$ cat config.mk
export PLATFORM = asap7
export DESIGN_NAME = player_action_controller_flat
export DESIGN_NICKNAME = d
export VERILOG_FILES = /design/src/rtl/player_action_controller_pkg.sv /design/src/rtl/player_action_controller_if.sv /design/src/rtl/player_action_controller_pulse_latch.sv /design/src/rtl/player_action_controller.sv /design/src/flat_wrapper.sv
export SDC_FILE = /design/constraint.sdc
export NUM_CORES = 1
export LEC_CHECK = 0
export ABC_CLOCK_PERIOD_IN_PS = 455
export BUFFER_PORTS_ARGS = -buffer_cell BUFx2_ASAP7_75t_R
export CORE_MARGIN = 1.5
export CORE_UTILIZATION = 60
export CORNER = TC
export DETAILED_ROUTE_END_ITERATION = 8
export PLACE_DENSITY = 0.88
export SYNTH_ARGS = -nofsm -noshare
export SYNTH_HDL_FRONTEND = slang
export SYNTH_SLANG_ARGS = --single-unit
$ cat constraint.sdc
# times in ps, capacitances in fF
create_clock -name clk -period 455 [get_ports clk]
set_input_delay 91 -clock clk [delete_from_list [all_inputs] [get_ports clk]]
set_output_delay 91 -clock clk [all_outputs]
set_load 5 [all_outputs]
$ cat src/rtl/player_action_controller_pkg.sv
// Shared fighter-character definitions: state codes, frame-count defaults,
// screen/sprite geometry and the frame counter width.
package char_pkg;

  typedef enum logic [2:0] {
    ST_IDLE      = 3'd0,
    ST_FWD       = 3'd1,
    ST_BACK      = 3'd2,
    ST_HITSTUN   = 3'd3,
    ST_BLOCKSTUN = 3'd4,
    ST_STARTUP   = 3'd5,
    ST_ACTIVE    = 3'd6,
    ST_RECOVERY  = 3'd7
  } state_t;

  localparam int unsigned CNT_W    = 5;
  localparam int unsigned WIDTH    = 64;
  localparam int unsigned SCREEN_W = 640;

  localparam logic [9:0] DEF_X_INIT = 10'd100;
  localparam logic [9:0] DEF_X_MIN  = 10'd0;
  localparam logic [9:0] DEF_X_MAX  = 10'(SCREEN_W - WIDTH);

  localparam int unsigned DEF_FWD_STEP   = 3;
  localparam int unsigned DEF_BACK_STEP  = 2;
  localparam int unsigned DEF_B_STARTUP  = 5;
  localparam int unsigned DEF_B_ACTIVE   = 2;
  localparam int unsigned DEF_B_RECOVERY = 16;
  localparam int unsigned DEF_D_STARTUP  = 4;
  localparam int unsigned DEF_D_ACTIVE   = 3;
  localparam int unsigned DEF_D_RECOVERY = 15;
  localparam int unsigned DEF_HITSTUN    = 12;
  localparam int unsigned DEF_BLOCKSTUN  = 8;

  // Counters run from (length-1) down to 0, so a phase spans exactly length ticks.
  function automatic logic [CNT_W-1:0] len_m1(input int unsigned len);
    return CNT_W'(len - 1);
  endfunction

endpackage

$ cat src/rtl/player_action_controller_if.sv
// Per-player signal bundle between debouncers/collision logic and the
// action controller, plus the controller outputs feeding renderer and hit detection.
interface player_action_controller_if;
  logic       frame_tick;
  logic       btn_left;
  logic       btn_right;
  logic       btn_attack;
  logic       hit_in;
  logic [9:0] x_pos;
  logic [2:0] state;
  logic       attacking;
  logic       dir_attacking;
  logic       hit_active;
  logic       busy;

  modport master (
    output frame_tick, btn_left, btn_right, btn_attack, hit_in,
    input  x_pos, state, attacking, dir_attacking, hit_active, busy
  );

  modport slave (
    input  frame_tick, btn_left, btn_right, btn_attack, hit_in,
    output x_pos, state, attacking, dir_attacking, hit_active, busy
  );
endinterface

$ cat src/rtl/player_action_controller_pulse_latch.sv
// Optional edge detector feeding a sticky pending bit; the pending output
// includes a same-cycle event so a consuming tick sees it and clears it.
module pulse_latch #(
  parameter bit EDGE_DET  = 1'b1,
  parameter bit PREV_INIT = 1'b1
) (
  input  logic clk,
  input  logic rst,
  input  logic i_sig,
  input  logic i_clr,
  output logic o_pend
);
  logic r_prev;
  logic r_pend;
  logic w_event;

  assign w_event = EDGE_DET ? (i_sig & ~r_prev) : i_sig;
  assign o_pend  = r_pend | w_event;

  always_ff @(posedge clk or posedge rst) begin
    if (rst) begin
      r_prev <= PREV_INIT;
      r_pend <= 1'b0;
    end else begin
      r_prev <= i_sig;
      r_pend <= i_clr ? 1'b0 : o_pend;
    end
  end
endmodule

$ cat src/rtl/player_action_controller.sv
// Frame-driven fighter sequencer: movement, three-phase attacks and stun.
// Define ATTACK_BUFFER_EN to buffer an attack press made during RECOVERY.
module player_action_controller
  import char_pkg::*;
#(
  parameter int unsigned PLAYER_NUM = 0,
  parameter logic [9:0]  X_INIT     = DEF_X_INIT,
  parameter logic [9:0]  X_MIN      = DEF_X_MIN,
  parameter logic [9:0]  X_MAX      = DEF_X_MAX,
  parameter int unsigned FWD_STEP   = DEF_FWD_STEP,
  parameter int unsigned BACK_STEP  = DEF_BACK_STEP,
  parameter int unsigned B_STARTUP  = DEF_B_STARTUP,
  parameter int unsigned B_ACTIVE   = DEF_B_ACTIVE,
  parameter int unsigned B_RECOVERY = DEF_B_RECOVERY,
  parameter int unsigned D_STARTUP  = DEF_D_STARTUP,
  parameter int unsigned D_ACTIVE   = DEF_D_ACTIVE,
  parameter int unsigned D_RECOVERY = DEF_D_RECOVERY,
  parameter int unsigned HITSTUN    = DEF_HITSTUN,
  parameter int unsigned BLOCKSTUN  = DEF_BLOCKSTUN
) (
  input logic                        clk,
  input logic                        rst,
  player_action_controller_if.slave  bus
);

`ifdef ATTACK_BUFFER_EN
  localparam bit BUF_EN = 1'b1;
`else
  localparam bit BUF_EN = 1'b0;
`endif

  localparam logic [CNT_W-1:0] B_ST_M1 = len_m1(B_STARTUP);
  localparam logic [CNT_W-1:0] B_AC_M1 = len_m1(B_ACTIVE);
  localparam logic [CNT_W-1:0] B_RC_M1 = len_m1(B_RECOVERY);
  localparam logic [CNT_W-1:0] D_ST_M1 = len_m1(D_STARTUP);
  localparam logic [CNT_W-1:0] D_AC_M1 = len_m1(D_ACTIVE);
  localparam logic [CNT_W-1:0] D_RC_M1 = len_m1(D_RECOVERY);
  localparam logic [CNT_W-1:0] HS_M1   = len_m1(HITSTUN);
  localparam logic [CNT_W-1:0] BS_M1   = len_m1(BLOCKSTUN);

  state_t           r_state;
  logic [CNT_W-1:0] r_cnt;
  logic             r_kind;
  logic [9:0]       r_x;

  state_t           w_state_nxt;
  logic [CNT_W-1:0] w_cnt_nxt;
  logic             w_kind_nxt;
  logic [9:0]       w_x_nxt;

  logic w_atk_pend;
  logic w_hit_pend;
  logic w_atk_clr;
  logic w_fwd_btn;
  logic w_back_btn;
  logic w_phase;
  logic w_cnt_zero;
  logic [9:0] w_x_fwd;
  logic [9:0] w_x_back;

  function automatic logic [9:0] x_inc(input logic [9:0] x, input int unsigned step);
    logic [10:0] s;
    s = {1'b0, x} + 11'(step);
    return (s > {1'b0, X_MAX}) ? X_MAX : s[9:0];
  endfunction

  function automatic logic [9:0] x_dec(input logic [9:0] x, input int unsigned step);
    return ({1'b0, x} < ({1'b0, X_MIN} + 11'(step))) ? X_MIN : (x - 10'(step));
  endfunction

  // Forward is +x for the left player and -x for the right player.
  assign w_fwd_btn  = (PLAYER_NUM == 0) ? bus.btn_right : bus.btn_left;
  assign w_back_btn = (PLAYER_NUM == 0) ? bus.btn_left  : bus.btn_right;
  assign w_x_fwd    = (PLAYER_NUM == 0) ? x_inc(r_x, FWD_STEP)  : x_dec(r_x, FWD_STEP);
  assign w_x_back   = (PLAYER_NUM == 0) ? x_dec(r_x, BACK_STEP) : x_inc(r_x, BACK_STEP);
  assign w_cnt_zero = (r_cnt == '0);

  // A buffered press survives RECOVERY ticks until the final one consumes it.
  assign w_atk_clr = bus.frame_tick &
                     ~(BUF_EN & ~w_hit_pend & (r_state == ST_RECOVERY) & ~w_cnt_zero);

  pulse_latch #(.EDGE_DET(1'b1), .PREV_INIT(1'b1)) u_atk_latch (
    .clk    (clk),
    .rst    (rst),
    .i_sig  (bus.btn_attack),
    .i_clr  (w_atk_clr),
    .o_pend (w_atk_pend)
  );

  pulse_latch #(.EDGE_DET(1'b0), .PREV_INIT(1'b0)) u_hit_latch (
    .clk    (clk),
    .rst    (rst),
    .i_sig  (bus.hit_in),
    .i_clr  (bus.frame_tick),
    .o_pend (w_hit_pend)
  );

  always_ff @(posedge clk or posedge rst) begin
    if (rst) begin
      r_state <= ST_IDLE;
      r_cnt   <= '0;
      r_kind  <= 1'b0;
      r_x     <= X_INIT;
    end else begin
      r_state <= w_state_nxt;
      r_cnt   <= w_cnt_nxt;
      r_kind  <= w_kind_nxt;
      r_x     <= w_x_nxt;
    end
  end

  always_comb begin
    w_state_nxt = r_state;
    w_cnt_nxt   = r_cnt;
    w_kind_nxt  = r_kind;
    w_x_nxt     = r_x;
    if (bus.frame_tick) begin
      if (w_hit_pend) begin
        w_kind_nxt = 1'b0;
        if (r_state == ST_BACK) begin
          w_state_nxt = ST_BLOCKSTUN;
          w_cnt_nxt   = BS_M1;
        end else begin
          w_state_nxt = ST_HITSTUN;
          w_cnt_nxt   = HS_M1;
        end
      end else begin
        case (r_state)
          ST_HITSTUN, ST_BLOCKSTUN: begin
            if (w_cnt_zero) w_state_nxt = ST_IDLE;
            else            w_cnt_nxt   = r_cnt - 1'b1;
          end
          ST_STARTUP: begin
            if (w_cnt_zero) begin
              w_state_nxt = ST_ACTIVE;
              w_cnt_nxt   = r_kind ? D_AC_M1 : B_AC_M1;
            end else begin
              w_cnt_nxt = r_cnt - 1'b1;
            end
          end
          ST_ACTIVE: begin
            if (w_cnt_zero) begin
              w_state_nxt = ST_RECOVERY;
              w_cnt_nxt   = r_kind ? D_RC_M1 : B_RC_M1;
            end else begin
              w_cnt_nxt = r_cnt - 1'b1;
            end
          end
          ST_RECOVERY: begin
            if (!w_cnt_zero) begin
              w_cnt_nxt = r_cnt - 1'b1;
            end else if (BUF_EN && w_atk_pend) begin
              w_state_nxt = ST_STARTUP;
              w_kind_nxt  = w_fwd_btn;
              w_cnt_nxt   = w_fwd_btn ? D_ST_M1 : B_ST_M1;
            end else begin
              w_state_nxt = ST_IDLE;
            end
          end
          default: begin
            if (w_atk_pend) begin
              w_state_nxt = ST_STARTUP;
              w_kind_nxt  = w_fwd_btn;
              w_cnt_nxt   = w_fwd_btn ? D_ST_M1 : B_ST_M1;
            end else if (w_fwd_btn && !w_back_btn) begin
              w_state_nxt = ST_FWD;
              w_x_nxt     = w_x_fwd;
            end else if (w_back_btn && !w_fwd_btn) begin
              w_state_nxt = ST_BACK;
              w_x_nxt     = w_x_back;
            end else begin
              w_state_nxt = ST_IDLE;
            end
          end
        endcase
      end
    end
  end

  always_comb begin
    w_phase           = (r_state == ST_STARTUP) || (r_state == ST_ACTIVE) ||
                        (r_state == ST_RECOVERY);
    bus.x_pos         = r_x;
    bus.state         = r_state;
    bus.attacking     = w_phase & ~r_kind;
    bus.dir_attacking = w_phase & r_kind;
    bus.hit_active    = (r_state == ST_ACTIVE);
    bus.busy          = !((r_state == ST_IDLE) || (r_state == ST_FWD) || (r_state == ST_BACK));
  end

endmodule

$ cat src/flat_wrapper.sv
// flat-port wrapper written by rule: the top's interface ports become plain ports
module player_action_controller_flat import char_pkg::*;
#(
  parameter int unsigned PLAYER_NUM = 0,
  parameter logic [9:0]  X_INIT     = DEF_X_INIT,
  parameter logic [9:0]  X_MIN      = DEF_X_MIN,
  parameter logic [9:0]  X_MAX      = DEF_X_MAX,
  parameter int unsigned FWD_STEP   = DEF_FWD_STEP,
  parameter int unsigned BACK_STEP  = DEF_BACK_STEP,
  parameter int unsigned B_STARTUP  = DEF_B_STARTUP,
  parameter int unsigned B_ACTIVE   = DEF_B_ACTIVE,
  parameter int unsigned B_RECOVERY = DEF_B_RECOVERY,
  parameter int unsigned D_STARTUP  = DEF_D_STARTUP,
  parameter int unsigned D_ACTIVE   = DEF_D_ACTIVE,
  parameter int unsigned D_RECOVERY = DEF_D_RECOVERY,
  parameter int unsigned HITSTUN    = DEF_HITSTUN,
  parameter int unsigned BLOCKSTUN  = DEF_BLOCKSTUN
)
  (clk, rst, bus_frame_tick, bus_btn_left, bus_btn_right, bus_btn_attack, bus_hit_in, bus_x_pos, bus_state, bus_attacking, bus_dir_attacking, bus_hit_active, bus_busy);
  player_action_controller_if bus_i ();
  input logic clk;
  input logic rst;
  input wire logic [$bits(bus_i.frame_tick)-1:0] bus_frame_tick;
  input wire logic [$bits(bus_i.btn_left)-1:0] bus_btn_left;
  input wire logic [$bits(bus_i.btn_right)-1:0] bus_btn_right;
  input wire logic [$bits(bus_i.btn_attack)-1:0] bus_btn_attack;
  input wire logic [$bits(bus_i.hit_in)-1:0] bus_hit_in;
  output wire logic [$bits(bus_i.x_pos)-1:0] bus_x_pos;
  output wire logic [$bits(bus_i.state)-1:0] bus_state;
  output wire logic [$bits(bus_i.attacking)-1:0] bus_attacking;
  output wire logic [$bits(bus_i.dir_attacking)-1:0] bus_dir_attacking;
  output wire logic [$bits(bus_i.hit_active)-1:0] bus_hit_active;
  output wire logic [$bits(bus_i.busy)-1:0] bus_busy;
  assign bus_i.frame_tick = bus_frame_tick;
  assign bus_i.btn_left = bus_btn_left;
  assign bus_i.btn_right = bus_btn_right;
  assign bus_i.btn_attack = bus_btn_attack;
  assign bus_i.hit_in = bus_hit_in;
  assign bus_x_pos = bus_i.x_pos;
  assign bus_state = bus_i.state;
  assign bus_attacking = bus_i.attacking;
  assign bus_dir_attacking = bus_i.dir_attacking;
  assign bus_hit_active = bus_i.hit_active;
  assign bus_busy = bus_i.busy;
  player_action_controller #(.PLAYER_NUM(PLAYER_NUM), .X_INIT(X_INIT), .X_MIN(X_MIN), .X_MAX(X_MAX), .FWD_STEP(FWD_STEP), .BACK_STEP(BACK_STEP), .B_STARTUP(B_STARTUP), .B_ACTIVE(B_ACTIVE), .B_RECOVERY(B_RECOVERY), .D_STARTUP(D_STARTUP), .D_ACTIVE(D_ACTIVE), .D_RECOVERY(D_RECOVERY), .HITSTUN(HITSTUN), .BLOCKSTUN(BLOCKSTUN)) u_core (.clk(clk), .rst(rst), .bus(bus_i));
endmodule
==> impl_metrics.json <==
{
  "status": "completed",
  "grt.overflow.total": 0,
  "vias": 2234,
  "finalPower_mw": 0.318,
  "dr.first_iter.drc_count": 43,
  "finalSetupTns_ps": 0,
  "die_h_um": 9.69,
  "dp_slack_ps": 133,
  "drive_gt1_frac": 0.286,
  "ir_worst_vdd_uv": 1920,
  "dieWidth_um": 9.69,
  "routedWlPerCell_um": 1.76,
  "cap_violations": 0,
  "hold_viol_final": 0,
  "finalWorstSetupSlack_ps": 108,
  "die_area_um2": 93.9,
  "syn2layout_area_growth_pct": 12.4,
  "cts_resized": 0,
  "worstSetupEndpoint": "bus_busy",
  "slew_violations": 0,
  "holdWs_ps": 39.7,
  "critPathMaxStageDelay_ps": 98,
  "max_slew_margin": 0.366,
  "initial_utilization": 0.624,
  "grt_pass1_wl_um": 866,
  "rsz0062_at_grt": "no",
  "netlist_area_um2": 26.9,
  "place_inst": 299,
  "p_leak_nw": 22.1,
  "startpoint_type": "register",
  "crit_chain": "OA21x2 -> INVx1 -> BUFx2",
  "p_per_area_nw_per_um2": 10600,
  "crit_type": "reg -> out",
  "syn_area_per_cell_um2": 0.123,
  "path_clk_slew_ps": 39,
  "worst_pin_slew_ps": 203,
  "setup_viol": 0,
  "dpl-instance-area_um2": 29.8,
  "final_cell_mix": "INVx1, AND3x1, BUFx2",
  "ios": 24,
  "dpl.hpwl_um": 403,
  "drtPass1Iterations": 2,
  "endpoint_kind": "output pin",
  "drt_wl_total_um": 532,
  "grt_use_total": 0.0668,
  "yosys.area.top_type": "DFFASRHQNx1",
  "core.rowCount": 24,
  "crit_slowest_cell": "DFFASRHQNx1",
  "hold_path_class": "in -> reg",
  "crit_start": "u_core.bus.state[1]",
  "r2r_slack_ps": 138,
  "core_um2": 43.0,
  "grt_pass1_vias": 1894,
  "clock-sinks": 22,
  "nNetsFinal": 263,
  "drc_errors": 0,
  "fmax_mhz": 2880,
  "htreeDepth": 1,
  "synth_ff_type": "DFFASRHQNx1",
  "reg2reg_depth": 5,
  "grt_start_max_net_pins": 23,
  "rr_endpoint": "u_core.bus.x_pos[2]",
  "cts_tree": "built",
  "instances_no_fill": 303,
  "critical_path_required_ps": 364,
  "critPathArrivalTime_ps": 256,
  "synth_cell_type_count": 31,
  "fill_cells": 270,
  "viasPerCell": 7.37,
  "stdcell_area_um2": 30.2,
  "fin_skew_ps": 4.57,
  "cts_buffers": 3,
  "cp_max_fo": 9,
  "synthCells": 218,
  "io_buffers": 23,
  "n_antenna_cell": 0,
  "ys_async_sr_fraction": 1.00,
  "ys_ff_latch": 22,
  "clk_latency_ps": 49,
  "timing.final.crit_share": 0.763,
  "seq_area_frac_synth": 0.311,
  "synth.area.top_cells": "DFFASRHQNx1, AND3x1, AND2x2, AO21x1, AND4x1",
  "post-cts-setup-buffers": 0,
  "fin_crit_ps": 347,
  "synth.top_cell.area_share": 0.311,
  "drtAntennaViolNets": 0,
  "clock-root-buffer": "BUFx2",
  "clock_path_buffers": 2,
  "place.gp.congestion": 0.514,
  "final_core_util": 0.701,
  "ys_warn_count": 1,
  "reg2reg_from": "u_core.bus.x_pos[3]",
  "cts_hold_buf": 0
}
-- critical path, delay by kind of cell, from the launching register on --
kind | cells | cell delay (ps)
compound gates | 1 | 48
flops | 1 | 98
buf+inv | 2 | 60
-- final cells by class --
| type | count | area (um2) | share of cell area |
|---|---|---|---|
| Tap cell | 48 | 1.40 | 0.0464 |
| Sequential cell | 22 | 8.34 | 0.276 |
| Clock buffer | 4 | 0.394 | 0.0130 |
| Tie cell | 22 | 0.962 | 0.0319 |
| Multi-Input combinational cell | 158 | 16.3 | 0.539 |
| Inverter | 26 | 1.14 | 0.0377 |
| Timing Repair Buffer | 23 | 1.68 | 0.0556 |
-- state kept, by name (all words and copies together) (netlist names) --
name	flops
u_core.u_hit_latch.r_pend	1
u_core.r_cnt	5
u_core.u_atk_latch.r_pend	1
u_core.bus.x_pos	10
u_core.bus.state	3
u_core.r_kind	1
u_core.u_atk_latch.r_prev	1
-- routing by layer --
layer	track usage	routed length [um]
M2	0.165	201
M3	0.127	248
M4	0.0184	71
M5	0.0143	10
M6	0	0
M7	0	0
-- report_power, final --
group	total (mW)	internal [mW]	switching (mW)
clock	0.0325	0.0142	0.0183
sequential	0.106	0.0721	0.0336
combinational	0.180	0.0805	0.0998
total	0.318	0.167	0.152
-- how the worst min path moves through the flow --
stage / from / to / slack (ps) / depth (start not counted)
6_report: bus_btn_attack / u_core.u_atk_latch.r_prev / 40 / 1
5_1_grt: bus_btn_attack / u_core.u_atk_latch.r_prev / 36 / 1
4_1_cts: bus_btn_attack / u_core.u_atk_latch.r_prev / 38 / 1
3_5_place_dp: u_core.r_cnt[4] / u_core.r_cnt[4] / 67 / 1
3_3_place_gp: u_core.r_cnt[4] / u_core.r_cnt[4] / 66 / 1
2_1_floorplan: u_core.r_cnt[4] / u_core.r_cnt[4] / 62 / 1
-- logic make-up (layout without fill, tap and decap cells) --
logic type | Yosys count | count (layout) | share of synthesized area
flops | 22 | 22 | 0.311
buf+inv | 37 | 53 | 0.0820
other cells | 1 | 22 | 0.00163
xor+xnor | 8 | 8 | 0.0478
compound gates | 50 | 50 | 0.210
simple gates | 100 | 100 | 0.348
-- synthesized netlist by cell type, drive strengths merged, types with 2 or more instances --
cell and number:
AND2 20, AND3 26, AND4 12, AND5 6, AO21 16, AO221 3, AO32 2, AOI21 7
AOI22 2, BUF 11, DFFASRHQN 22, INV 26, NAND2 10, NOR2 4, OA21 7, OA211 5
OAI21 5, OR2 5, OR3 9, OR4 6, XNOR2 7
No activity file was read; power rests on OpenSTA's default activity.
